The PDK used here is IHP SG13G2 with a modified .lib file: the timing, capacitance and power values were changed, while the .lef, .gds and wire RC files are unchanged. All results below are for the modified .lib, and differ from what the original PDK gives.

===== config.mk =====
export PLATFORM = ihp-sg13g2
export DESIGN_NAME = alu_rs_cluster
export DESIGN_NICKNAME = d
export VERILOG_FILES = /design/src/rtl/alu_rs_cluster.sv
export SDC_FILE = /design/constraint.sdc
export NUM_CORES = 1
export LEC_CHECK = 0
export ABC_AREA = 1
export ABC_CLOCK_PERIOD_IN_PS = 8000
export BUFFER_PORTS_ARGS = -buffer_cell sg13g2_buf_2
export CAP_MARGIN = 30
export CORE_MARGIN = 20
export CORE_UTILIZATION = 59
export CTS_CLUSTER_SIZE = 6
export DETAILED_ROUTE_END_ITERATION = 8
export LIB_FILES = /design/modified/sg13g2_stdcell_typ_1p20V_25C.lib
export PLACE_DENSITY = 0.79
export SYNTH_ARGS = -nofsm -noshare
export SYNTH_HDL_FRONTEND = slang
export SYNTH_SLANG_ARGS = --single-unit

===== constraint.sdc =====
create_clock -name clock -period 8 [get_ports clock]
set_input_delay 0.4 -clock clock [delete_from_list [all_inputs] [get_ports clock]]
set_output_delay 0.4 -clock clock [all_outputs]
set_load 0.02 [all_outputs]

===== src/rtl/alu_rs_cluster.sv =====
// NUM_RS tagged reservation stations sharing one LAT-stage pipelined ALU; each RS holds its result
// until granted the CDB. Define ALU_CMP_EN to enable opcodes 010/011 (signed/unsigned less-than).
module alu_rs_cluster #(
  parameter int unsigned DATA_W   = 32,
  parameter int unsigned NUM_RS   = 4,
  parameter int unsigned TAG_W    = 6,
  parameter int unsigned BASE_TAG = 1,
  parameter int unsigned LAT      = 2
) (
  input  logic              clock,
  input  logic              reset_n,
  input  logic              issue,
  input  logic [5:0]        opcode,
  input  logic [DATA_W-1:0] A,
  input  logic [DATA_W-1:0] B,
  input  logic              A_invalid,
  input  logic              B_invalid,
  input  logic              snoop_valid,
  input  logic [TAG_W-1:0]  snoop_tag,
  input  logic [DATA_W-1:0] snoop_data,
  input  logic              CDB_xmit,
  output logic [DATA_W-1:0] CDB_data,
  output logic [TAG_W-1:0]  CDB_source,
  output logic              CDB_write,
  output logic              CDB_rts,
  output logic              available,
  output logic [TAG_W-1:0]  RS_available,
  output logic [TAG_W-1:0]  issued,
  output logic [TAG_W-1:0]  RS_executing,
  output logic              error
);

  localparam int unsigned IDX_W = $clog2(NUM_RS);
  localparam int unsigned AGE_W = $clog2(NUM_RS) + 1;

  typedef enum logic [2:0] {StFree, StWait, StReady, StExec, StDone} rs_state_e;

  rs_state_e         st_q     [NUM_RS];
  logic [2:0]        op_q     [NUM_RS];
  logic [DATA_W-1:0] a_q      [NUM_RS];
  logic [DATA_W-1:0] b_q      [NUM_RS];
  logic [DATA_W-1:0] res_q    [NUM_RS];
  logic [TAG_W-1:0]  a_tag_q  [NUM_RS];
  logic [TAG_W-1:0]  b_tag_q  [NUM_RS];
  logic              a_vld_q  [NUM_RS];
  logic              b_vld_q  [NUM_RS];
  logic [AGE_W-1:0]  age_q    [NUM_RS];

  logic              pipe_vld_q [LAT];
  logic [IDX_W-1:0]  pipe_idx_q [LAT];
  logic [DATA_W-1:0] pipe_res_q [LAT];

  logic              free_found, rdy_found, done_found;
  logic [IDX_W-1:0]  free_idx, rdy_idx, done_idx;
  logic [AGE_W-1:0]  rdy_age, done_age, busy_cnt, new_age;
  logic [NUM_RS-1:0] a_hit, b_hit;
  logic              legal_op, issue_ok, byp_a, byp_b, new_a_vld, new_b_vld;
  logic [DATA_W-1:0] new_a, new_b, disp_res;

  function automatic logic [DATA_W-1:0] alu(input logic [2:0] op, input logic [DATA_W-1:0] a,
                                            input logic [DATA_W-1:0] b);
    logic [DATA_W-1:0] r;
    case (op)
      3'b000:  r = a + b;
      3'b001:  r = a - b;
`ifdef ALU_CMP_EN
      3'b010:  r = {{(DATA_W-1){1'b0}}, ($signed(a) < $signed(b))};
      3'b011:  r = {{(DATA_W-1){1'b0}}, (a < b)};
`endif
      3'b100:  r = a | b;
      3'b101:  r = a & b;
      3'b110:  r = ~a;
      3'b111:  r = a ^ b;
      default: r = '0;
    endcase
    return r;
  endfunction

  function automatic logic [TAG_W-1:0] idx_tag(input logic [IDX_W-1:0] idx);
    return TAG_W'(BASE_TAG) + TAG_W'(idx);
  endfunction

  // Ages are compacted on every free, so busy RSs always hold 0..busy_cnt-1; smaller is older.
  always_comb begin
    free_found = 1'b0;
    free_idx   = '0;
    rdy_found  = 1'b0;
    rdy_idx    = '0;
    rdy_age    = '0;
    done_found = 1'b0;
    done_idx   = '0;
    done_age   = '0;
    busy_cnt   = '0;
    a_hit      = '0;
    b_hit      = '0;
    for (int i = 0; i < NUM_RS; i++) begin
      if (st_q[i] == StFree) begin
        if (!free_found) begin
          free_found = 1'b1;
          free_idx   = IDX_W'(i);
        end
      end else begin
        busy_cnt = busy_cnt + AGE_W'(1);
      end
      if (st_q[i] == StReady && (!rdy_found || age_q[i] < rdy_age)) begin
        rdy_found = 1'b1;
        rdy_idx   = IDX_W'(i);
        rdy_age   = age_q[i];
      end
      if (st_q[i] == StDone && (!done_found || age_q[i] < done_age)) begin
        done_found = 1'b1;
        done_idx   = IDX_W'(i);
        done_age   = age_q[i];
      end
      a_hit[i] = snoop_valid && st_q[i] == StWait && !a_vld_q[i] && snoop_tag == a_tag_q[i];
      b_hit[i] = snoop_valid && st_q[i] == StWait && !b_vld_q[i] && snoop_tag == b_tag_q[i];
    end
  end

  always_comb begin
    legal_op = (opcode[5:3] == 3'b000);
`ifndef ALU_CMP_EN
    if (opcode[2:1] == 2'b01) legal_op = 1'b0;
`endif
  end

  assign issue_ok  = issue && free_found && legal_op;
  assign byp_a     = A_invalid && snoop_valid && (snoop_tag == A[TAG_W-1:0]);
  assign byp_b     = B_invalid && snoop_valid && (snoop_tag == B[TAG_W-1:0]);
  assign new_a_vld = !A_invalid || byp_a;
  assign new_b_vld = !B_invalid || byp_b;
  assign new_a     = byp_a ? snoop_data : A;
  assign new_b     = byp_b ? snoop_data : B;
  assign new_age   = busy_cnt - (CDB_write ? AGE_W'(1) : AGE_W'(0));
  assign disp_res  = alu(op_q[rdy_idx], a_q[rdy_idx], b_q[rdy_idx]);

  assign available    = free_found;
  assign RS_available = free_found ? idx_tag(free_idx) : '0;
  assign CDB_rts      = done_found;
  assign CDB_data     = done_found ? res_q[done_idx] : '0;
  assign CDB_source   = done_found ? idx_tag(done_idx) : '0;
  assign CDB_write    = CDB_xmit && done_found;

  always_ff @(posedge clock) begin
    if (!reset_n) begin
      for (int i = 0; i < NUM_RS; i++) begin
        st_q[i]  <= StFree;
        age_q[i] <= '0;
      end
      for (int s = 0; s < LAT; s++) begin
        pipe_vld_q[s] <= 1'b0;
        pipe_idx_q[s] <= '0;
      end
      issued       <= '0;
      error        <= 1'b0;
      RS_executing <= '0;
    end else begin
      issued       <= issue_ok ? RS_available : '0;
      error        <= issue && !issue_ok;
      RS_executing <= rdy_found ? idx_tag(rdy_idx) : '0;

      // The ALU result is computed on entry and simply carried through the remaining stages.
      pipe_vld_q[0] <= rdy_found;
      pipe_idx_q[0] <= rdy_idx;
      pipe_res_q[0] <= disp_res;
      for (int s = 1; s < LAT; s++) begin
        pipe_vld_q[s] <= pipe_vld_q[s-1];
        pipe_idx_q[s] <= pipe_idx_q[s-1];
        pipe_res_q[s] <= pipe_res_q[s-1];
      end

      for (int i = 0; i < NUM_RS; i++) begin
        if (CDB_write && st_q[i] != StFree && age_q[i] > done_age) begin
          age_q[i] <= age_q[i] - AGE_W'(1);
        end
        unique case (st_q[i])
          StFree: begin
            if (issue_ok && free_idx == IDX_W'(i)) begin
              st_q[i]    <= (new_a_vld && new_b_vld) ? StReady : StWait;
              op_q[i]    <= opcode[2:0];
              a_q[i]     <= new_a;
              b_q[i]     <= new_b;
              a_tag_q[i] <= A[TAG_W-1:0];
              b_tag_q[i] <= B[TAG_W-1:0];
              a_vld_q[i] <= new_a_vld;
              b_vld_q[i] <= new_b_vld;
              age_q[i]   <= new_age;
            end
          end
          StWait: begin
            if (a_hit[i]) begin
              a_q[i]     <= snoop_data;
              a_vld_q[i] <= 1'b1;
            end
            if (b_hit[i]) begin
              b_q[i]     <= snoop_data;
              b_vld_q[i] <= 1'b1;
            end
            if ((a_vld_q[i] || a_hit[i]) && (b_vld_q[i] || b_hit[i])) st_q[i] <= StReady;
          end
          StReady: begin
            if (rdy_found && rdy_idx == IDX_W'(i)) st_q[i] <= StExec;
          end
          StExec: begin
            if (pipe_vld_q[LAT-1] && pipe_idx_q[LAT-1] == IDX_W'(i)) begin
              res_q[i] <= pipe_res_q[LAT-1];
              st_q[i]  <= StDone;
            end
          end
          StDone: begin
            if (CDB_write && done_idx == IDX_W'(i)) st_q[i] <= StFree;
          end
          default: st_q[i] <= StFree;
        endcase
      end
    end
  end

endmodule

===== ihp-sg13g2_excerpts/config.mk =====
# From ihp-sg13g2/config.mk (excerpt)
# A value set with ?= is a default, which the design's own settings replace.
export DONT_USE_CELLS += \
sg13g2_lgcp_1 \
sg13g2_sighold \
sg13g2_slgcp_1 \
sg13g2_dfrbp_2
export IO_PLACER_V ?= Metal2
export IO_PLACER_H ?= Metal3
export CORE_MARGIN ?= 17.5
export PLACE_DENSITY ?= 0.65
export MIN_ROUTING_LAYER    ?= Metal2
export MAX_ROUTING_LAYER    ?= Metal5

===== ihp-sg13g2_excerpts/tech.lef =====
# From ihp-sg13g2/lef/sg13g2_tech.lef (excerpt)
LAYER Metal1
  TYPE ROUTING ;
  DIRECTION HORIZONTAL ;
  PITCH 0.42 ;
  WIDTH 0.16 ;
END Metal1
LAYER Metal2
  TYPE ROUTING ;
  DIRECTION VERTICAL ;
  PITCH 0.48 ;
  WIDTH 0.20 ;
END Metal2
LAYER Metal3
  TYPE ROUTING ;
  DIRECTION HORIZONTAL ;
  PITCH 0.42 ;
  WIDTH 0.20 ;
END Metal3
LAYER Metal4
  TYPE ROUTING ;
  DIRECTION VERTICAL ;
  PITCH 0.48 ;
  WIDTH 0.20 ;
END Metal4
LAYER Metal5
  TYPE ROUTING ;
  DIRECTION HORIZONTAL ;
  PITCH 0.42 ;
  WIDTH 0.20 ;
END Metal5
# From ihp-sg13g2/lef/sg13g2_stdcell.lef (excerpt)
SITE CoreSite
  CLASS CORE ;
  SIZE 0.48 BY 3.78 ;
END CoreSite

===== ihp-sg13g2_excerpts/setRC.tcl =====
# From ihp-sg13g2/setRC.tcl (excerpt)
# kohm/um and pF/um, for estimates until the routed wires are extracted.
set_layer_rc -layer Metal2 -resistance 2.53519E-03 -capacitance 1.69121E-04
set_layer_rc -layer Metal3 -resistance 1.54329E-03 -capacitance 1.82832E-04
set_layer_rc -layer Metal4 -resistance 6.31424E-04 -capacitance 1.66454E-04
set_layer_rc -layer Metal5 -resistance 6.84051E-04 -capacitance 8.57431E-05
set_wire_rc -signal -resistance 2.07259E-03 -capacitance 1.73072E-04
set_wire_rc -clock -resistance 2.48603E-03 -capacitance 1.44812E-04

===== ihp-sg13g2_excerpts/modified/cells.lib =====
/* modified .lib: these are not the original PDK's values */
/* Excerpt of the modified library that the flow read. Cells: for some kinds of gate, the type with
   the most total area after synthesis (run 1). It also covers part of the worst setup path after
   synthesis (run 1). Some of that path's arcs have their delay table, with only the index points
   near the path's slews and loads. Where several tables fit an arc's edges, the slowest sets its
   delay; tables that set no delay on this path are left out. Further tables are examples, with
   their first few index points only. Other cells, attributes and tables are omitted. */
/* /design/modified/sg13g2_stdcell_typ_1p20V_25C.lib (modified) */
library (sg13g2_stdcell_typ_1p20V_25C) {
  delay_model : table_lookup;
  capacitive_load_unit (1,pf);
  leakage_power_unit : "1pW";
  time_unit : "1ns";
  voltage_unit : "1V";
  nom_voltage : 1.2;
  power_lut_template (POWER_7x7ds1) {
    variable_1 : input_transition_time;
    variable_2 : total_output_net_capacitance;
  }
  lu_table_template (TIMING_DELAY_7x7ds1) {
    variable_1 : input_net_transition;
    variable_2 : total_output_net_capacitance;
  }
  power_lut_template (passive_POWER_7x1ds1) {
    variable_1 : input_transition_time;
  }
  cell (sg13g2_a21oi_1) {
    area : 9.072;
    cell_leakage_power : 123.635;
    pin (Y) {
      direction : "output";
      function : "!((A1*A2)+B1)";
      max_capacitance : 0.3;
      timing () {
        related_pin : "A1";
        timing_sense : negative_unate;
        timing_type : combinational;
        cell_rise (TIMING_DELAY_7x7ds1) {
          index_1 ("0.0186, 0.0966");
          index_2 ("0.001, 0.0234, 0.039");
          values ( \
            "0.059576, 0.226953, 0.341295", \
            "0.0922627, 0.268176, 0.383056" \
          );
        }
      }
      internal_power () {
        related_pin : "B1";
        rise_power (POWER_7x7ds1) {
          index_1 ("0.0186, 0.0966, 0.174");
          index_2 ("0.001, 0.0234");
          values ( \
            "0.00282212, 0.00338519", \
            "0.00274732, 0.00307201", \
            "0.00294111, 0.00297568" \
          );
        }
      }
    }
    pin (A1) {
      direction : "input";
      capacitance : 0.00373726;
    }
    pin (A2) {
      direction : "input";
      capacitance : 0.00378137;
    }
    pin (B1) {
      direction : "input";
      capacitance : 0.00356908;
    }
  }
  cell (sg13g2_and3_1) {
    area : 12.7008;
    cell_leakage_power : 79.1975;
    pin (X) {
      direction : "output";
      function : "(A*B*C)";
      max_capacitance : 0.3;
      timing () {
        related_pin : "A";
        timing_sense : positive_unate;
        timing_type : combinational;
        cell_rise (TIMING_DELAY_7x7ds1) {
          index_1 ("0.0186, 0.0966, 0.174");
          index_2 ("0.001, 0.0234");
          values ( \
            "0.0925974, 0.170473", \
            "0.125351, 0.203753", \
            "0.149194, 0.229177" \
          );
        }
      }
    }
    pin (A) {
      direction : "input";
      capacitance : 0.00334715;
    }
    pin (B) {
      direction : "input";
      capacitance : 0.00331902;
    }
    pin (C) {
      direction : "input";
      capacitance : 0.00332967;
    }
  }
  cell (sg13g2_buf_1) {
    area : 7.2576;
    cell_leakage_power : 107.007;
    pin (X) {
      direction : "output";
      function : "A";
      max_capacitance : 0.3;
    }
    pin (A) {
      direction : "input";
      capacitance : 0.00298767;
    }
  }
  cell (sg13g2_buf_16) {
    area : 45.36;
    pin (X) {
      direction : "output";
      function : "A";
      max_capacitance : 4.8;
      timing () {
        related_pin : "A";
        timing_sense : positive_unate;
        timing_type : combinational;
        cell_fall (TIMING_DELAY_7x7ds1) {
          index_1 ("0.0966, 0.174");
          index_2 ("0.001, 0.3744");
          values ( \
            "0.160251, 0.268621", \
            "0.199594, 0.31123" \
          );
        }
      }
    }
    pin (A) {
      direction : "input";
      capacitance : 0.0225059;
    }
  }
  cell (sg13g2_dfrbpq_1) {
    area : 48.9888;
    cell_leakage_power : 280.784;
    pin (Q) {
      direction : "output";
      function : "IQ";
      max_capacitance : 0.3;
      timing () {
        related_pin : "CLK";
        timing_sense : non_unate;
        timing_type : rising_edge;
        cell_fall (TIMING_DELAY_7x7ds1) {
          index_1 ("0.0186, 0.0966");
          index_2 ("0.001, 0.0234, 0.039");
          values ( \
            "0.226799, 0.307403, 0.358285", \
            "0.282084, 0.362874, 0.413956" \
          );
        }
      }
    }
    pin (CLK) {
      direction : "input";
      capacitance : 0.00407143;
      internal_power () {
        rise_power (passive_POWER_7x1ds1) {
          index_1 ("0.0186, 0.0966");
          values ( \
            "0.01889, 0.0182295" \
          );
        }
      }
    }
    pin (D) {
      direction : "input";
      capacitance : 0.00208684;
    }
    pin (RESET_B) {
      direction : "input";
      capacitance : 0.00747739;
    }
    ff (IQ,IQN) {
      clear : "RESET_B'";
      clocked_on : "CLK";
      next_state : "D";
    }
  }
  cell (sg13g2_inv_1) {
    area : 5.4432;
    cell_leakage_power : 51.6626;
    pin (Y) {
      direction : "output";
      function : "!(A)";
      max_capacitance : 0.3;
    }
    pin (A) {
      direction : "input";
      capacitance : 0.00424383;
    }
  }
  cell (sg13g2_inv_2) {
    area : 7.2576;
    pin (Y) {
      direction : "output";
      function : "!(A)";
      max_capacitance : 0.6;
      timing () {
        related_pin : "A";
        timing_sense : negative_unate;
        timing_type : combinational;
        cell_fall (TIMING_DELAY_7x7ds1) {
          index_1 ("0.0186, 0.0966, 0.174");
          index_2 ("0.001, 0.0468");
          values ( \
            "0.0169567, 0.0702336", \
            "0.0335337, 0.114904", \
            "0.042103, 0.148166" \
          );
        }
      }
    }
    pin (A) {
      direction : "input";
      capacitance : 0.00839882;
    }
  }
  cell (sg13g2_mux2_1) {
    area : 18.144;
    cell_leakage_power : 226.632;
    pin (X) {
      direction : "output";
      function : "(!S*A0)+(S*A1)";
      max_capacitance : 0.3;
      timing () {
        related_pin : "A0";
        timing_sense : positive_unate;
        timing_type : combinational;
        cell_rise (TIMING_DELAY_7x7ds1) {
          index_1 ("0.0186, 0.0966");
          index_2 ("0.001, 0.0234");
          values ( \
            "0.0964255, 0.182619", \
            "0.13977, 0.226369" \
          );
        }
      }
    }
    pin (A0) {
      direction : "input";
      capacitance : 0.00408741;
    }
    pin (A1) {
      direction : "input";
      capacitance : 0.00424038;
    }
    pin (S) {
      direction : "input";
      capacitance : 0.00742396;
    }
  }
  cell (sg13g2_nand2_1) {
    area : 7.2576;
    cell_leakage_power : 46.31;
    pin (Y) {
      direction : "output";
      function : "!(A*B)";
      max_capacitance : 0.3;
    }
    pin (A) {
      direction : "input";
      capacitance : 0.00395372;
    }
    pin (B) {
      direction : "input";
      capacitance : 0.00408002;
    }
  }
  cell (sg13g2_nand2_2) {
    area : 10.8864;
    pin (Y) {
      direction : "output";
      function : "!(A*B)";
      max_capacitance : 0.6;
      timing () {
        related_pin : "A";
        timing_sense : negative_unate;
        timing_type : combinational;
        cell_fall (TIMING_DELAY_7x7ds1) {
          index_1 ("0.0966, 0.174");
          index_2 ("0.001, 0.0468");
          values ( \
            "0.0608302, 0.212356", \
            "0.0755743, 0.257304" \
          );
        }
      }
    }
    pin (A) {
      direction : "input";
      capacitance : 0.00766052;
    }
    pin (B) {
      direction : "input";
      capacitance : 0.00782699;
    }
  }
  cell (sg13g2_nor2_1) {
    area : 7.2576;
    cell_leakage_power : 85.4112;
    pin (Y) {
      direction : "output";
      function : "!(A+B)";
      max_capacitance : 0.3;
      internal_power () {
        related_pin : "B";
        rise_power (POWER_7x7ds1) {
          index_1 ("0.0186, 0.0966, 0.174");
          index_2 ("0.001, 0.0234");
          values ( \
            "0.0023832, 0.00282896", \
            "0.0022942, 0.00255872", \
            "0.00245861, 0.00253512" \
          );
        }
      }
    }
    pin (A) {
      direction : "input";
      capacitance : 0.00374004;
    }
    pin (B) {
      direction : "input";
      capacitance : 0.00359044;
    }
  }
  cell (sg13g2_nor3_1) {
    area : 9.072;
    pin (Y) {
      direction : "output";
      function : "!(A+B+C)";
      max_capacitance : 0.3;
      timing () {
        related_pin : "C";
        timing_sense : negative_unate;
        timing_type : combinational;
        cell_rise (TIMING_DELAY_7x7ds1) {
          index_1 ("0.0186, 0.0966, 0.174");
          index_2 ("0.001, 0.0234");
          values ( \
            "0.0478239, 0.222636", \
            "0.0695374, 0.248228", \
            "0.083866, 0.274613" \
          );
        }
      }
    }
    pin (A) {
      direction : "input";
      capacitance : 0.00370351;
    }
    pin (B) {
      direction : "input";
      capacitance : 0.00371738;
    }
    pin (C) {
      direction : "input";
      capacitance : 0.00356547;
    }
  }
  cell (sg13g2_o21ai_1) {
    area : 9.072;
    cell_leakage_power : 65.8528;
    pin (Y) {
      direction : "output";
      function : "!((A1+A2)*B1)";
      max_capacitance : 0.3;
      timing () {
        related_pin : "A1";
        timing_sense : negative_unate;
        timing_type : combinational;
        cell_rise (TIMING_DELAY_7x7ds1) {
          index_1 ("0.0186, 0.0966");
          index_2 ("0.001, 0.0234");
          values ( \
            "0.0661731, 0.221391", \
            "0.0943948, 0.253472" \
          );
        }
      }
    }
    pin (A1) {
      direction : "input";
      capacitance : 0.00458531;
    }
    pin (A2) {
      direction : "input";
      capacitance : 0.00454322;
    }
    pin (B1) {
      direction : "input";
      capacitance : 0.0043651;
    }
  }
  cell (sg13g2_or4_1) {
    area : 14.5152;
    cell_leakage_power : 112.939;
    pin (X) {
      direction : "output";
      function : "(A+B+C+D)";
      max_capacitance : 0.3;
      timing () {
        related_pin : "A";
        timing_sense : positive_unate;
        timing_type : combinational;
        cell_rise (TIMING_DELAY_7x7ds1) {
          index_1 ("0.0186, 0.0966");
          index_2 ("0.001, 0.0234, 0.039");
          values ( \
            "0.091868, 0.18658, 0.246671", \
            "0.150457, 0.24496, 0.305072" \
          );
        }
      }
    }
    pin (A) {
      direction : "input";
      capacitance : 0.00336421;
    }
    pin (B) {
      direction : "input";
      capacitance : 0.0032463;
    }
    pin (C) {
      direction : "input";
      capacitance : 0.00320371;
    }
    pin (D) {
      direction : "input";
      capacitance : 0.00309698;
    }
  }
  cell (sg13g2_tiehi) {
    area : 7.2576;
    cell_leakage_power : 35.4203;
    pin (L_HI) {
      direction : "output";
      function : "1";
    }
  }
  cell (sg13g2_xnor2_1) {
    area : 14.5152;
    cell_leakage_power : 103.227;
    pin (Y) {
      direction : "output";
      function : "!(A^B)";
      max_capacitance : 0.3;
      timing () {
        related_pin : "B";
        timing_sense : positive_unate;
        timing_type : combinational;
        when : "A";
        cell_rise (TIMING_DELAY_7x7ds1) {
          index_1 ("0.0186, 0.0966");
          index_2 ("0.001, 0.0234, 0.039");
          values ( \
            "0.0980235, 0.19425, 0.255894", \
            "0.144477, 0.242873, 0.30509" \
          );
        }
      }
    }
    pin (A) {
      direction : "input";
      capacitance : 0.00573423;
    }
    pin (B) {
      direction : "input";
      capacitance : 0.00519008;
    }
  }
}

Results with the modified .lib:
# After elaboration in Yosys (flattened, before gate mapping)
# Memory sizes are Yosys's and may differ from the RTL's.
# Cells that the tools add are included.
[totals]
register_bits = 13
mem_bits_rw = 546
mem_count = 13
out_inout_bits = 60
[memory_table]
columns = ["memory", "depth", "width", "read_ports", "rd_ports_with_merged_regs", "wr", "line_no", "source"]
rows = [
  ["a_q", 4, 32, 1, 0, 4, "40", "logic [DATA_W-1:0] a_q [NUM_RS];"],
  ["b_q", 4, 32, 1, 0, 4, "41", "logic [DATA_W-1:0] b_q [NUM_RS];"],
  ["res_q", 4, 32, 1, 0, 1, "42", "logic [DATA_W-1:0] res_q [NUM_RS];"],
  ["pipe_res_q", 2, 32, 2, 0, 2, "51", "logic [DATA_W-1:0] pipe_res_q [LAT];"],
  ["a_tag_q", 4, 6, 4, 0, 1, "43", "logic [TAG_W-1:0] a_tag_q [NUM_RS];"],
  ["b_tag_q", 4, 6, 4, 0, 1, "44", "logic [TAG_W-1:0] b_tag_q [NUM_RS];"],
  ["7 more memories", "n/a", "n/a", "n/a", "n/a", "n/a", "n/a", ""],
]
[classes]
bitwise = 56
n_reduce_logical = 128
n_mux = 270
n_eq_ne = 44
magnitude_cmp = 10
add_sub_neg = 13
[op_table]
columns = ["op", "n"]
rows = [
  ["$mux W32", 14],
  ["$pmux W32 S6", 1],
  ["$mux W1", 179],
  ["$mux W3", 46],
  ["$reduce_or A32 Y1", 3],
  ["$logic_and A1 B1 Y1", 63],
  ["$eq A6 B6 Y1", 10],
  ["$or A1 B1 Y1", 52],
  ["$mux W2", 24],
  ["$mux W6", 6],
  ["$reduce_or A6 Y1", 6],
  ["$add A32 B32 Y32", 1],
  ["$and A32 B32 Y32", 1],
  ["$not A32 Y32", 1],
  ["$or A32 B32 Y32", 1],
  ["$sub A32 B32 Y32", 1],
  ["$xor A32 B32 Y32", 1],
  ["$eq A3 B2 Y1 const B", 8],
  ["$eq A3 B3 Y1 const B", 8],
  ["$reduce_or A5 Y1", 4],
  ["$logic_not A3 Y1", 6],
  ["$lt A3 B3 Y1", 6],
  ["$logic_not A1 Y1", 17],
  ["$eq A2 B2 Y1 const B", 8],
  ["other kinds (13)", 54],
]

# Depth between registers and ports, before layout
# Gate-level depths: netlist (run 1).
# An unclocked memory read counts as a cell.
[logic_depth]
ltp_word = 25
depth_mapped = 79
depth_no_buf = 75

# Least setup slack after synthesis (run 1)
# Ideal clock, no wire load.
[synth_timing]
path_type = "register -> register"
start = "memory st_q[0][2] in the netlist's numbering"
end = "memory pipe_res_q[0][31]"
stages_incl_launch_ff = 54
arrival_ns = 5.854
required_time_ns = 7.830
n_path_buf = 15
slack_ns = 1.976
cell_sequence = "dfrbpq_1 -> buf_16 -> nor3_2 -> nand2_2 -> nor2_1 -> nor2_1 -> nor2_2 -> nor2b_2 -> nor2_2 -> nor2_2 -> nor2_1 -> nor2_1 -> nor2_2 -> nor2_2 -> nor2b_2 -> nor2_2 -> nor2_2 -> nor3_2 -> (+18 left out) -> buf_8 -> buf_4 -> buf_2 -> a221oi_1 -> a21oi_1 -> nor3_2 -> nor2b_2 -> nor2_1 -> xnor2_1 -> nor2b_2 -> nor2_1 -> nor2b_2 -> nor3_1 -> nor3_2 -> nor2b_2 -> nor2b_2 -> nor2b_2 -> inv_2"
[synth_rtl]
columns = ["item", "line_no", "source"]
rows = [
  ["from (decl)", "38", "rs_state_e st_q [NUM_RS];"],
  ["to (decl)", "51", ""],
]

# Use of the excerpt's cells after synthesis (run 1)
[synth_cell_usage]
columns = ["cell_type", "n", "total_area_um2"]
rows = [
  ["dfrbpq_1", 553, 27090.8],
  ["nor2_1", 909, 6597.2],
  ["a21oi_1", 581, 5270.8],
  ["inv_1", 659, 3587.1],
  ["o21ai_1", 274, 2485.7],
  ["nand2_1", 290, 2104.7],
  ["buf_1", 279, 2024.9],
  ["nor3_1", 151, 1369.9],
  ["xnor2_1", 33, 479.0],
  ["buf_16", 8, 362.9],
  ["inv_2", 18, 130.6],
  ["nand2_2", 7, 76.2],
  ["and3_1", 4, 50.8],
  ["mux2_1", 1, 18.1],
  ["or4_1", 1, 14.5],
  ["tiehi", 1, 7.3],
  ["types not in the excerpt (25)", 823, 9889.7],
  ["all cells", 4592, 61560.1],
]

# Slew, load and delay along the worst setup path after synthesis (run 1)
# Ideal clock, no wire load.
[synth_launch]
path_type = "register -> register"
launch_clock_arrival_ns = 0.0000
[synth_arcs]
columns = ["cell_type", "arc", "edges", "in_slew_ns", "output_load_pF", "arc_delay_ns"]
rows = [
  ["dfrbpq_1", "CLK->Q", "rise->fall", 0.0000, 0.0221, 0.2896],
  ["buf_16", "A->X", "fall->fall", 0.1103, 0.0402, 0.1786],
  ["nor3_2", "B->Y", "fall->rise", 0.0427, 0.0200, 0.1374],
  ["nand2_2", "A->Y", "rise->fall", 0.1406, 0.0107, 0.1049],
  ["nor2_1", "B->Y", "fall->rise", 0.0797, 0.0037, 0.0612],
  ["nor2_1", "B->Y", "rise->fall", 0.0527, 0.0072, 0.0422],
  ["nor2_2", "A->Y", "fall->rise", 0.0383, 0.0072, 0.0558],
  ["nor2b_2", "A->Y", "rise->fall", 0.0428, 0.0235, 0.0502],
  ["nor2_2", "B->Y", "fall->rise", 0.0469, 0.0414, 0.1432],
  ["nor2_2", "B->Y", "rise->fall", 0.1623, 0.0070, 0.0553],
  ["nor2_1", "B->Y", "fall->rise", 0.0382, 0.0108, 0.0872],
  ["nor2_1", "B->Y", "rise->fall", 0.0942, 0.0067, 0.0538],
  ["(+30 left out)", "n/a", "n/a", "n/a", "n/a", "n/a"],
  ["nor2b_2", "B_N->Y", "fall->fall", 0.0587, 0.0073, 0.0846],
  ["nor2_1", "B->Y", "fall->rise", 0.0273, 0.0052, 0.0550],
  ["xnor2_1", "B->Y", "rise->rise", 0.0588, 0.0070, 0.1482],
  ["nor2b_2", "B_N->Y", "rise->rise", 0.1508, 0.0110, 0.1428],
  ["nor2_1", "B->Y", "rise->fall", 0.0624, 0.0068, 0.0441],
  ["nor2b_2", "B_N->Y", "fall->fall", 0.0338, 0.0140, 0.0820],
  ["nor3_1", "C->Y", "fall->rise", 0.0345, 0.0071, 0.0999],
  ["nor3_2", "B->Y", "rise->fall", 0.1147, 0.0068, 0.0577],
  ["nor2b_2", "A->Y", "fall->rise", 0.0356, 0.0072, 0.0470],
  ["nor2b_2", "A->Y", "rise->fall", 0.0439, 0.0068, 0.0300],
  ["nor2b_2", "A->Y", "fall->rise", 0.0251, 0.0086, 0.0479],
  ["inv_2", "A->Y", "rise->fall", 0.0472, 0.0021, 0.0246],
]
[synth_path_end]
arrival_ns = 5.8538
required_time_ns = 7.8298
slack_ns = 1.9760

Results with the modified .lib:
==> impl_metrics.csv, run 1 <==
group,metric,value,unit
power_and_ir_drop,leakage,1600,nW
flow_run,cap_viol_max_count,0,
detailed_routing,drt_iter0_drc,2286,
sta,setup_tns,0,ns
yosys,ys_warn_count,1,
floorplanning,floorplan.rows,84,
detailed_routing,metal4_length,10.3,mm
setup_path,critPathMaxFanout,8,
clock_network,cts_root_buf,"buf_16",
clock_network,cts.clk_slew.worst_paths,0.04,ns
setup_path,slowest_cp_cell,"dfrbpq_1",
place,gp_congestion,0.537,
sta,setup_viol,0,
sta,timing.final.hold_violations,0,
floorplanning,die_area,132000,um^2
setup_path,worst-endpoint-arrival,7.72,ns
detailed_routing,via_count,33200,
power_and_ir_drop,finalPower,0.0161,W
floorplanning,n_tap_cell,0,
run_status,violations,"max-fanout violations",
cells_and_area,footprint_of_the_multi_input_gates,27200,um^2
setup_path,path_class,"reg -> reg",
cells_and_area,design.final.nets,5582,
setup_path,critical_path_required,8.51,ns
detailed_routing,drt_wl_total,147,mm
cells_and_area,finalCoreUtilization,70.0,%
detailed_routing,vias_per_cell,6.07,
run_status,status,"finished, violations left",
global_route,global_route_wire_length_before_repair,222,mm
clock_network,clk_latency,0.67,ns
cells_and_area,num_antenna_cells,0,
global_route,initial_antenna_violation_count,0,
floorplanning,die_h,363,um
power_and_ir_drop,switchingPower,0.00408,W
yosys,synth_top_area_share,44.0,%
power_and_ir_drop,cell_internal_pwr,0.0120,W
floorplanning,floorplan.core_area,102000,um^2
setup_path,critical-path-max-stage-delay,0.47,ns
power_and_ir_drop,p_clk_share,22.9,%
cells_and_area,relative_area_change_from_synthesis_to_final_layout,16.5,%
detailed_routing,routed_wire_length_per_instance,27.0,um
power_and_ir_drop,pwr-share-seq,51.6,%
detailed_routing,detailroute.wirelength.metal3,67.3,mm
clock_network,cts_post_setup_buffers_inserted,0,
setup_path,cp_common_cell,"nor2b_2",
yosys,post_synth_num_cell_types,41,
sta,slew_headroom,64.6,%
sta,drv_fanout,1,
cells_and_area,final_layout_size_suffix_gt1_share,8.41,%
clock_network,clock_sinks,553,
detailed_routing,wl_metal2,69.5,mm
yosys,ys_seq_area_share,44.0,%
yosys,synth.ff_latch_count,553,
yosys,synth_area_per_cell,13.4,um^2
sta,final.period_utilization,90.1,%
yosys,ys.flop_type,"dfrbpq_1",
power_and_ir_drop,power.share.switching,25.3,%
power_and_ir_drop,power.share.combinational,25.4,%
sta,timing.clock.skew,0.0119,ns
sta,timing_worst_slew_pin_value,0.888,ns
global_route,grt_start_max_net_pins,17,
detailed_routing,route.detailed.drc,0,
yosys,post_synth_main_area_contributors,"dfrbpq_1, nor2_1, a21oi_1, inv_1, a22oi_1",
yosys,synth_top_cell_by_area,"dfrbpq_1",
sta,rsz0062_at_grt,"no",
power_and_ir_drop,power_per_cell_area,224,nW/um^2
cells_and_area,filler_cell_count,5076,
global_route,first_global_vias,32200,
setup_path,worst_setup_path_end_kind,"flip-flop",
clock_network,clockBufferDepth,3,
detailed_routing,drtPass1Iterations,5,
setup_path,crit_path_start_kind,"flip-flop",
clock_network,cts-resized-gates,0,
detailed_routing,route.antenna.remaining_nets,0,
yosys,synth.cells.most_frequent,"nor2_1, inv_1, a21oi_1",
yosys,synth_most_common_cell,"nor2_1",
cells_and_area,number_of_standard_cells_in_the_final_layout_excluding_fillers,5470,
sta,clock.fmax,0.139,GHz
sta,fin_crit,7.20,ns
place,dp.cells,5346,
global_route,groute.usage.overall,14.2,%
clock_network,cts_hold_buf,9,
power_and_ir_drop,irDropWorstVdd,0.00434,V
yosys,netlist_instances,4592,
hold_path,hold_class,"in -> reg",
floorplanning,dieWidth,363,um
floorplanning,floorplan.initialDensity,60.1,%
cells_and_area,sequential_cell_area,27100,um^2
clock_network,clock_tree_from_tritoncts,"built",
clock_network,cts_inserted_buffers,110,
floorplanning,ios,175,
sta,drv_slew,0,
place,count_of_buffers_from_port_buffering,162,
global_route,grt_overflow,0,
place,detailedPlacementHpwl,117,mm
yosys,netlist_area,61600,um^2
clock_network,cts_max_level,4,
[flip-flops by register name (all words and copies together), names as in the netlist, 4 cells and up]
name / cells
a_tag_q: 24
age_q: 12
op_q: 12
b_q: 128
pipe_idx_q: 4
b_vld_q: 4
b_tag_q: 24
pipe_res_q: 64
st_q: 12
res_q: 128
a_vld_q: 4
a_q: 128
[cell usage in the layout, fill, tap and decap left out, drive strengths merged, types with 19 or more instances in the layout]
master,synthesis,final
nand2,297,297
inv,684,686
tiehi,1,553
buf,343,648
o21ai,274,274
xor2,19,19
nor2,954,954
nor3,184,184
nor4,51,51
a221oi,84,84
dfrbpq,553,553
xnor2,33,33
a22oi,257,257
nor2b,171,171
a21oi,615,615
nand4,24,24
[area by class of cell]
cell class              instances  area share, %
multi-input cells            3009           37.9
flip-flops and latches        553           37.8
clock buffers                 113           7.15
repair buffers                544           6.04
tie cells                     565           5.72
inverters                     684           5.34
clock inverters                 2         0.0228
[critical path: cells and delay by family (launching register included)]
family	cells	cell delay, ns
DFF	1	0.47
buffers and inverters	9	1.41
xor gates and xnor gates	1	0.20
and+or+nand+nor	52	4.49
AOI/OAI and AO/OA	2	0.45
[cells by family (layout without fill, tap and decap cells)]
family	Yosys count	count (layout)	synth area share, %
compound gates	1242	1242	20.2
xor+xnor	52	52	1.23
buf+inv	1028	1343	11.8
flops	553	553	44.0
mux	1	1	0.0295
other cells	2	565	0.0236
simple gates	1714	1714	22.8
[metrics by stage]
stage,instance area (um^2),hold slack (ns),setup slack [ns]
final,71700,0.0834,0.795
after global routing,71700,0.0121,0.288
after CTS,71700,0.000332,0.916
after detailed placement,66400,0.339,0.975
after floorplan,65700,0.333,1.98
after global placement,66400,0.337,1.20
[metal layers]
layer	GRT usage, %	share of wire, %	vias up
Metal4	0.617	7.0	30
Metal2	33.8	47	15100
Metal3	23.4	46	1433
Metal1	-	-	16700
Metal5	0.0593	0.24	-
[path summary, 6_finish.rpt]
check / startpoint / end / slack (ns) / cells after the start
worst max-delay path: st_q[0][1] / pipe_res_q[0][31] / 0.80 / 64
worst min-delay path: B[5] / b_tag_q[1][5] / 0.08 / 3
worst max register to register: st_q[0][1] / pipe_res_q[0][31] / 0.80 / 64
worst min register to register: pipe_idx_q[0][0] / pipe_idx_q[0][2] / 0.36 / 1
[power by group through the flow]
stage	Combinational (W)	Sequential, W	Clock (W)
floorplan	0.00333	0.00825	0
global placement	0.00390	0.00837	0
detailed placement	0.00400	0.00838	0
CTS	0.00403	0.00829	0.00369
global route	0.00448	0.00834	0.00379
finish	0.00409	0.00831	0.00369
(Power assumes the default switching activity.)
==> run 2, diff against run 1 <==
CELL_PAD_IN_SITES_DETAIL_PLACEMENT = 0   (was not set)
CELL_PAD_IN_SITES_GLOBAL_PLACEMENT = 1   (was not set)
CORE_UTILIZATION = 49   (was 59)
CTS_BUF_LIST = sg13g2_buf_8   (was not set)
PLACE_DENSITY = not set   (was 0.79)
PLACE_DENSITY_LB_ADDON = 0.1   (was not set)
Results with the modified .lib:
==> impl_metrics.csv, run 2 (synthesis results as in run 1) <==
group,metric,value,unit
run_status,status,"finished, violations left",
run_status,violations,"max-fanout violations",
sta,timing_worst_slew_pin_value,1.12,ns
global_route,grt_util_metal2,28.4,%
floorplanning,ios,175,
sta,fin_crit,7.29,ns
clock_network,cts_max_level,4,
power_and_ir_drop,power.share.switching,26.2,%
power_and_ir_drop,cell_internal_pwr,0.0108,W
hold_path,timing.hold.worst_endpoint,"b_q[0][3]",
floorplanning,floorplan.initialDensity,49.4,%
floorplanning,floorplan.core_area,125000,um^2
cells_and_area,sequential_cell_area,27100,um^2
clock_network,cts.clk_slew.worst_paths,0.06,ns
detailed_routing,via_count,32100,
global_route,grt_overflow,0,
cells_and_area,num_antenna_cells,0,
global_route,groute.usage.overall,12.6,%
detailed_routing,routed_wire_length_per_instance,27.7,um
detailed_routing,drtPass1Iterations,5,
global_route,global_route_wire_length_before_repair,228,mm
cells_and_area,design.final.nets,5598,
clock_network,clock_sinks,553,
place,gp_congestion,0.509,
cells_and_area,mostFrequentLayoutCell,"nor2_1",
cells_and_area,filler_cell_count,7335,
setup_path,worst_r2r_path_depth,63,
floorplanning,die_h,394,um
setup_path,worst-endpoint-arrival,7.88,ns
power_and_ir_drop,irDropWorstVdd,0.00683,V
global_route,metal3_layer_usage_reported_by_global_route,22.4,%
sta,setup_tns,0,ns
setup_path,slowest_cp_cell,"buf_1",
power_and_ir_drop,p_clk_share,15.4,%
global_route,first_global_vias,32200,
floorplanning,dieWidth,394,um
power_and_ir_drop,power.share.combinational,27.9,%
hold_path,hold_class,"in -> reg",
floorplanning,die_area,156000,um^2
cells_and_area,final_cell_mix,"nor2_1, inv_1, a21oi_1",
clock_network,clockBufferDepth,3,
detailed_routing,route.antenna.remaining_nets,0,
clock_network,cts_post_setup_buffers_inserted,0,
setup_path,critical-path-max-stage-delay,0.47,ns
cells_and_area,final_layout_size_suffix_gt1_share,8.38,%
clock_network,cts-resized-gates,0,
power_and_ir_drop,leakage,2410,nW
sta,clock.fmax,0.137,GHz
clock_network,clock_tree_from_tritoncts,"built",
cells_and_area,relative_area_change_from_synthesis_to_final_layout,12.9,%
detailed_routing,metal4_length,5.37,mm
global_route,busiest_layer_in_global_routing,"Metal2",
setup_path,critPathMaxFanout,8,
clock_network,cts_inserted_buffers,110,
global_route,grt_start_max_net_pins,17,
sta,final.period_utilization,91.1,%
power_and_ir_drop,power_per_cell_area,210,nW/um^2
place,detailedPlacementHpwl,122,mm
sta,drv_slew,0,
clock_network,cts_hold_buf,23,
sta,timing.final.hold_violations,0,
setup_path,worst_setup_path_end_kind,"flip-flop",
global_route,initial_antenna_violation_count,0,
place,count_of_buffers_from_port_buffering,162,
setup_path,path_class,"reg -> reg",
setup_path,cp_common_cell,"nor2b_2",
global_route,grt_use_metal4,0.0948,%
power_and_ir_drop,switchingPower,0.00382,W
floorplanning,floorplan.rows,93,
detailed_routing,detailroute.wirelength.metal3,74.1,mm
detailed_routing,drt_wl_total,152,mm
setup_path,crit_path_start_kind,"flip-flop",
sta,rsz0062_at_grt,"no",
clock_network,cts_root_buf,"buf_8",
sta,timing.clock.skew,0.0223,ns
cells_and_area,reg.largest.list,"a_q (128), b_q (128), res_q (128)",
place,dp_slack,0.843,ns
setup_path,critical_path_required,8.59,ns
sta,finalWorstSetupSlack,0.711,ns
setup_path,r2r_slack,0.71,ns
sta,slew_headroom,55.3,%
detailed_routing,route.detailed.drc,0,
floorplanning,n_tap_cell,0,
power_and_ir_drop,pwr-share-seq,56.7,%
setup_path,timing.rr.start,"st_q[0][1]",
cells_and_area,footprint_of_the_multi_input_gates,27200,um^2
detailed_routing,drt_iter0_drc,1790,
clock_network,clk_latency,0.75,ns
flow_run,cap_viol_max_count,0,
setup_path,timing.rr.end,"pipe_res_q[0][31]",
hold_path,hold_depth,3,
detailed_routing,vias_per_cell,5.86,
detailed_routing,wl_metal2,72.5,mm
hold_path,timing.hold.worst.start,"snoop_data[3]",
sta,drv_fanout,1,
sta,setup_viol,0,
-- run 2: cell types whose count changed in the layout (fill, tap and decap cells not counted) --
| cell | previous run | this run |
|---|---|---|
| dlygate4sd3_1 | 9 | 28 |
| buf_16 | 113 | 0 |
| buf_1 | 371 | 368 |
| buf_8 | 0 | 113 |
-- run 2: cell type report --
cell class	count	area share, %
Sequential cell	553	39.0
Inverter	684	5.51
Timing Repair Buffer	560	6.64
Clock buffer	113	3.83
Tie cell	565	5.90
Clock inverter	2	0.0235
Multi-Input combinational cell	3009	39.1
-- run 2: how the worst max path moves through the flow --
stage,start,to,cells after the start
final,st_q[0][1],pipe_res_q[0][31],63
after global routing,st_q[0][1],pipe_res_q[0][31],64
after CTS,st_q[0][1],pipe_res_q[0][31],63
after detailed placement,st_q[0][1],pipe_res_q[0][31],64
after global placement,st_q[0][1],pipe_res_q[0][31],64
after floorplan,st_q[0][2],pipe_res_q[0][31],53
-- run 2: critical path, delay by kind of cell, from the launching register on --
kind | cells | cell delay (ns)
compound gates | 2 | 0.44
buf+inv | 10 | 2.08
flops | 1 | 0.46
simple gates | 51 | 4.14
-- run 2: power by group through the flow --
stage	logic, W	registers, W	clock network, W
6_report	0.00407	0.00826	0.00224
5_1_grt	0.00454	0.00831	0.00237
4_1_cts	0.00406	0.00826	0.00225
3_5_place_dp	0.00404	0.00837	0
3_3_place_gp	0.00401	0.00837	0
2_1_floorplan	0.00333	0.00825	0
-- run 2: per-layer routing --
metal	vias to the layer above	share of wire (%)
Metal2	14700	48
Metal5	-	0.080
Metal1	16700	-
Metal4	11	3.5
Metal3	720	49
-- run 2: per-stage QoR --
stage | hold WS (ns) | area [um^2] | power, W | instances | util, %
finish | 0.0681 | 69500 | 0.0146 | 5486 | 55.8
global placement | 0.336 | 66400 | 0.0124 | 5343 | 53.3
CTS | 0.00227 | 69400 | 0.0146 | 5481 | 55.8
global route | 0.000117 | 69500 | 0.0152 | 5486 | 55.8
floorplan | 0.333 | 65700 | 0.0116 | 5155 | -
detailed placement | 0.337 | 66400 | 0.0124 | 5343 | 53.3
==> run 3, diff against run 2 <==
CORE_UTILIZATION = 30   (was 49)
Results with the modified .lib:
==> impl_metrics.csv, run 3 (synthesis results as in run 1) <==
group,metric,value,unit
run_status,status,"finished, violations left",
run_status,violations,"max-fanout violations",
floorplanning,floorplan.core_area,204000,um^2
setup_path,timing.rr.start,"st_q[0][1]",
sta,drv_fanout,1,
detailed_routing,vias_per_cell,5.74,
cells_and_area,num_antenna_cells,0,
place,dp_slack,0.818,ns
detailed_routing,drt_iter0_drc,1385,
sta,drv_slew,0,
cells_and_area,relative_area_change_from_synthesis_to_final_layout,13.7,%
clock_network,cts_max_level,4,
clock_network,cts_hold_buf,56,
cells_and_area,sequential_cell_area,27100,um^2
setup_path,slowest_cp_cell,"buf_1",
setup_path,crit_path_start_kind,"flip-flop",
setup_path,worst_r2r_path_depth,60,
place,count_of_buffers_from_port_buffering,162,
setup_path,worst-endpoint-arrival,7.89,ns
floorplanning,n_tap_cell,0,
hold_path,hold_class,"in -> reg",
power_and_ir_drop,finalPower,0.0147,W
clock_network,clk_latency,0.79,ns
sta,slew_headroom,62.5,%
clock_network,cts_inserted_buffers,110,
global_route,grt_overflow,0,
place,gp_congestion,0.492,
clock_network,clockBufferDepth,3,
floorplanning,floorplan.rows,119,
place,detailedPlacementHpwl,138,mm
cells_and_area,design.final.nets,5622,
detailed_routing,routed_wire_length_per_instance,30.6,um
cells_and_area,footprint_of_the_multi_input_gates,27200,um^2
setup_path,critPathMaxFanout,8,
detailed_routing,drt_wl_total,169,mm
clock_network,cts_root_buf,"buf_8",
sta,timing.clock.skew,0.0374,ns
detailed_routing,route.antenna.remaining_nets,0,
power_and_ir_drop,power_per_cell_area,210,nW/um^2
setup_path,path_class,"reg -> reg",
clock_network,cts-resized-gates,0,
sta,fin_crit,7.27,ns
sta,rsz0062_at_grt,"no",
power_and_ir_drop,irDropWorstVdd,0.00401,V
global_route,grt_start_max_net_pins,17,
cells_and_area,final_layout_size_suffix_gt1_share,8.46,%
setup_path,critical_path_required,8.62,ns
flow_run,cap_viol_max_count,0,
clock_network,cts_post_setup_buffers_inserted,0,
sta,timing_worst_slew_pin_value,0.941,ns
cells_and_area,finalCoreUtilization,34.4,%
floorplanning,dieWidth,493,um
sta,clock.fmax,0.138,GHz
detailed_routing,route.detailed.drc,0,
setup_path,worst_setup_path_end_kind,"flip-flop",
setup_path,r2r_slack,0.73,ns
setup_path,timing.rr.end,"pipe_res_q[0][31]",
setup_path,critical-path-max-stage-delay,0.52,ns
setup_path,cp_common_cell,"nor2b_2",
clock_network,cts.clk_slew.worst_paths,0.06,ns
cells_and_area,final_cell_mix,"nor2_1, inv_1, a21oi_1",
sta,final.period_utilization,90.9,%
global_route,global_route_wire_length_before_repair,246,mm
detailed_routing,drtPass1Iterations,5,
cells_and_area,reg.largest.list,"a_q (128), b_q (128), res_q (128)",
floorplanning,ios,175,
sta,fin_hold_ws,0.126,ns
sta,setup_viol,0,
setup_path,startpoint,"st_q[0][1]",
clock_network,clock_tree_from_tritoncts,"built",
global_route,first_global_vias,33000,
cells_and_area,filler_cell_count,13800,
setup_path,cp-endpoint,"pipe_res_q[0][31]",
detailed_routing,via_count,31600,
floorplanning,floorplan.initialDensity,30.2,%
sta,finalWorstSetupSlack,0.730,ns
clock_network,clock_sinks,553,
floorplanning,die_h,493,um
power_and_ir_drop,leakage,5370,nW
sta,timing.final.hold_violations,0,
sta,setup_tns,0,ns
cells_and_area,mostFrequentLayoutCell,"nor2_1",
floorplanning,die_area,243000,um^2
global_route,groute.usage.overall,8.88,%
global_route,initial_antenna_violation_count,0,
run 3: cell count changes in the layout (fill, tap and decap cells not counted):
cell,before,now
dlygate4sd3_1,28,56
inv_4,5,4
buf_2,164,167
inv_2,18,19
inv_1,660,659
buf_8,113,116
buf_1,368,359
run 3: area by class of cell:
type | count | area share (%)
sequential | 553 | 38.7
tie | 565 | 5.86
timing repair buffer | 584 | 7.26
multi-input combinational | 3009 | 38.9
clock buffer | 114 | 3.84
clock inverter | 1 | 0.0104
inverter | 684 | 5.47
run 3: worst min-delay path by stage:
stage | start | to | slack, ns | depth (start not counted)
global route | A[9] | a_q[0][9] | 0.02 | 5
floorplan | pipe_idx_q[0][0] | pipe_idx_q[0][2] | 0.33 | 1
CTS | A_invalid | a_vld_q[0] | 0.0004 | 4
finish | B[18] | b_q[2][18] | 0.13 | 5
global placement | pipe_idx_q[0][0] | pipe_idx_q[0][2] | 0.34 | 1
detailed placement | pipe_vld_q[0][0] | pipe_vld_q[0][1] | 0.34 | 1
run 3: report_power, final:
group	switching, W	internal, W
clock	0.00101	0.00127
combinational	0.00253	0.00158
sequential	0.000343	0.00793
total	0.00389	0.0108
run 3: through the flow:
step	cells	instance area (um^2)
CTS	5510	70000
global placement	5339	66400
floorplan	5155	65700
global route	5510	70000
detailed placement	5339	66400
finish	5510	70000
run 3: layer usage:
metal | wire length (um) | vias to the layer above | part of all wire, % | track usage [%]
Metal5 | 7 | - | 0.0041 | 0
Metal4 | 2680 | 4 | 1.6 | 0.0340
Metal3 | 84600 | 394 | 50 | 16.4
Metal2 | 81600 | 14500 | 48 | 19.3
Metal1 | - | 16700 | - | -
run 3: critical path: cells and delay by family, from the launching register on:
kind	cells	cell delay (ns)
buffers and inverters	9	2.21
AND/OR/NAND/NOR	48	3.65
flip-flops	1	0.46
AO/OA/AOI/OAI	3	0.75
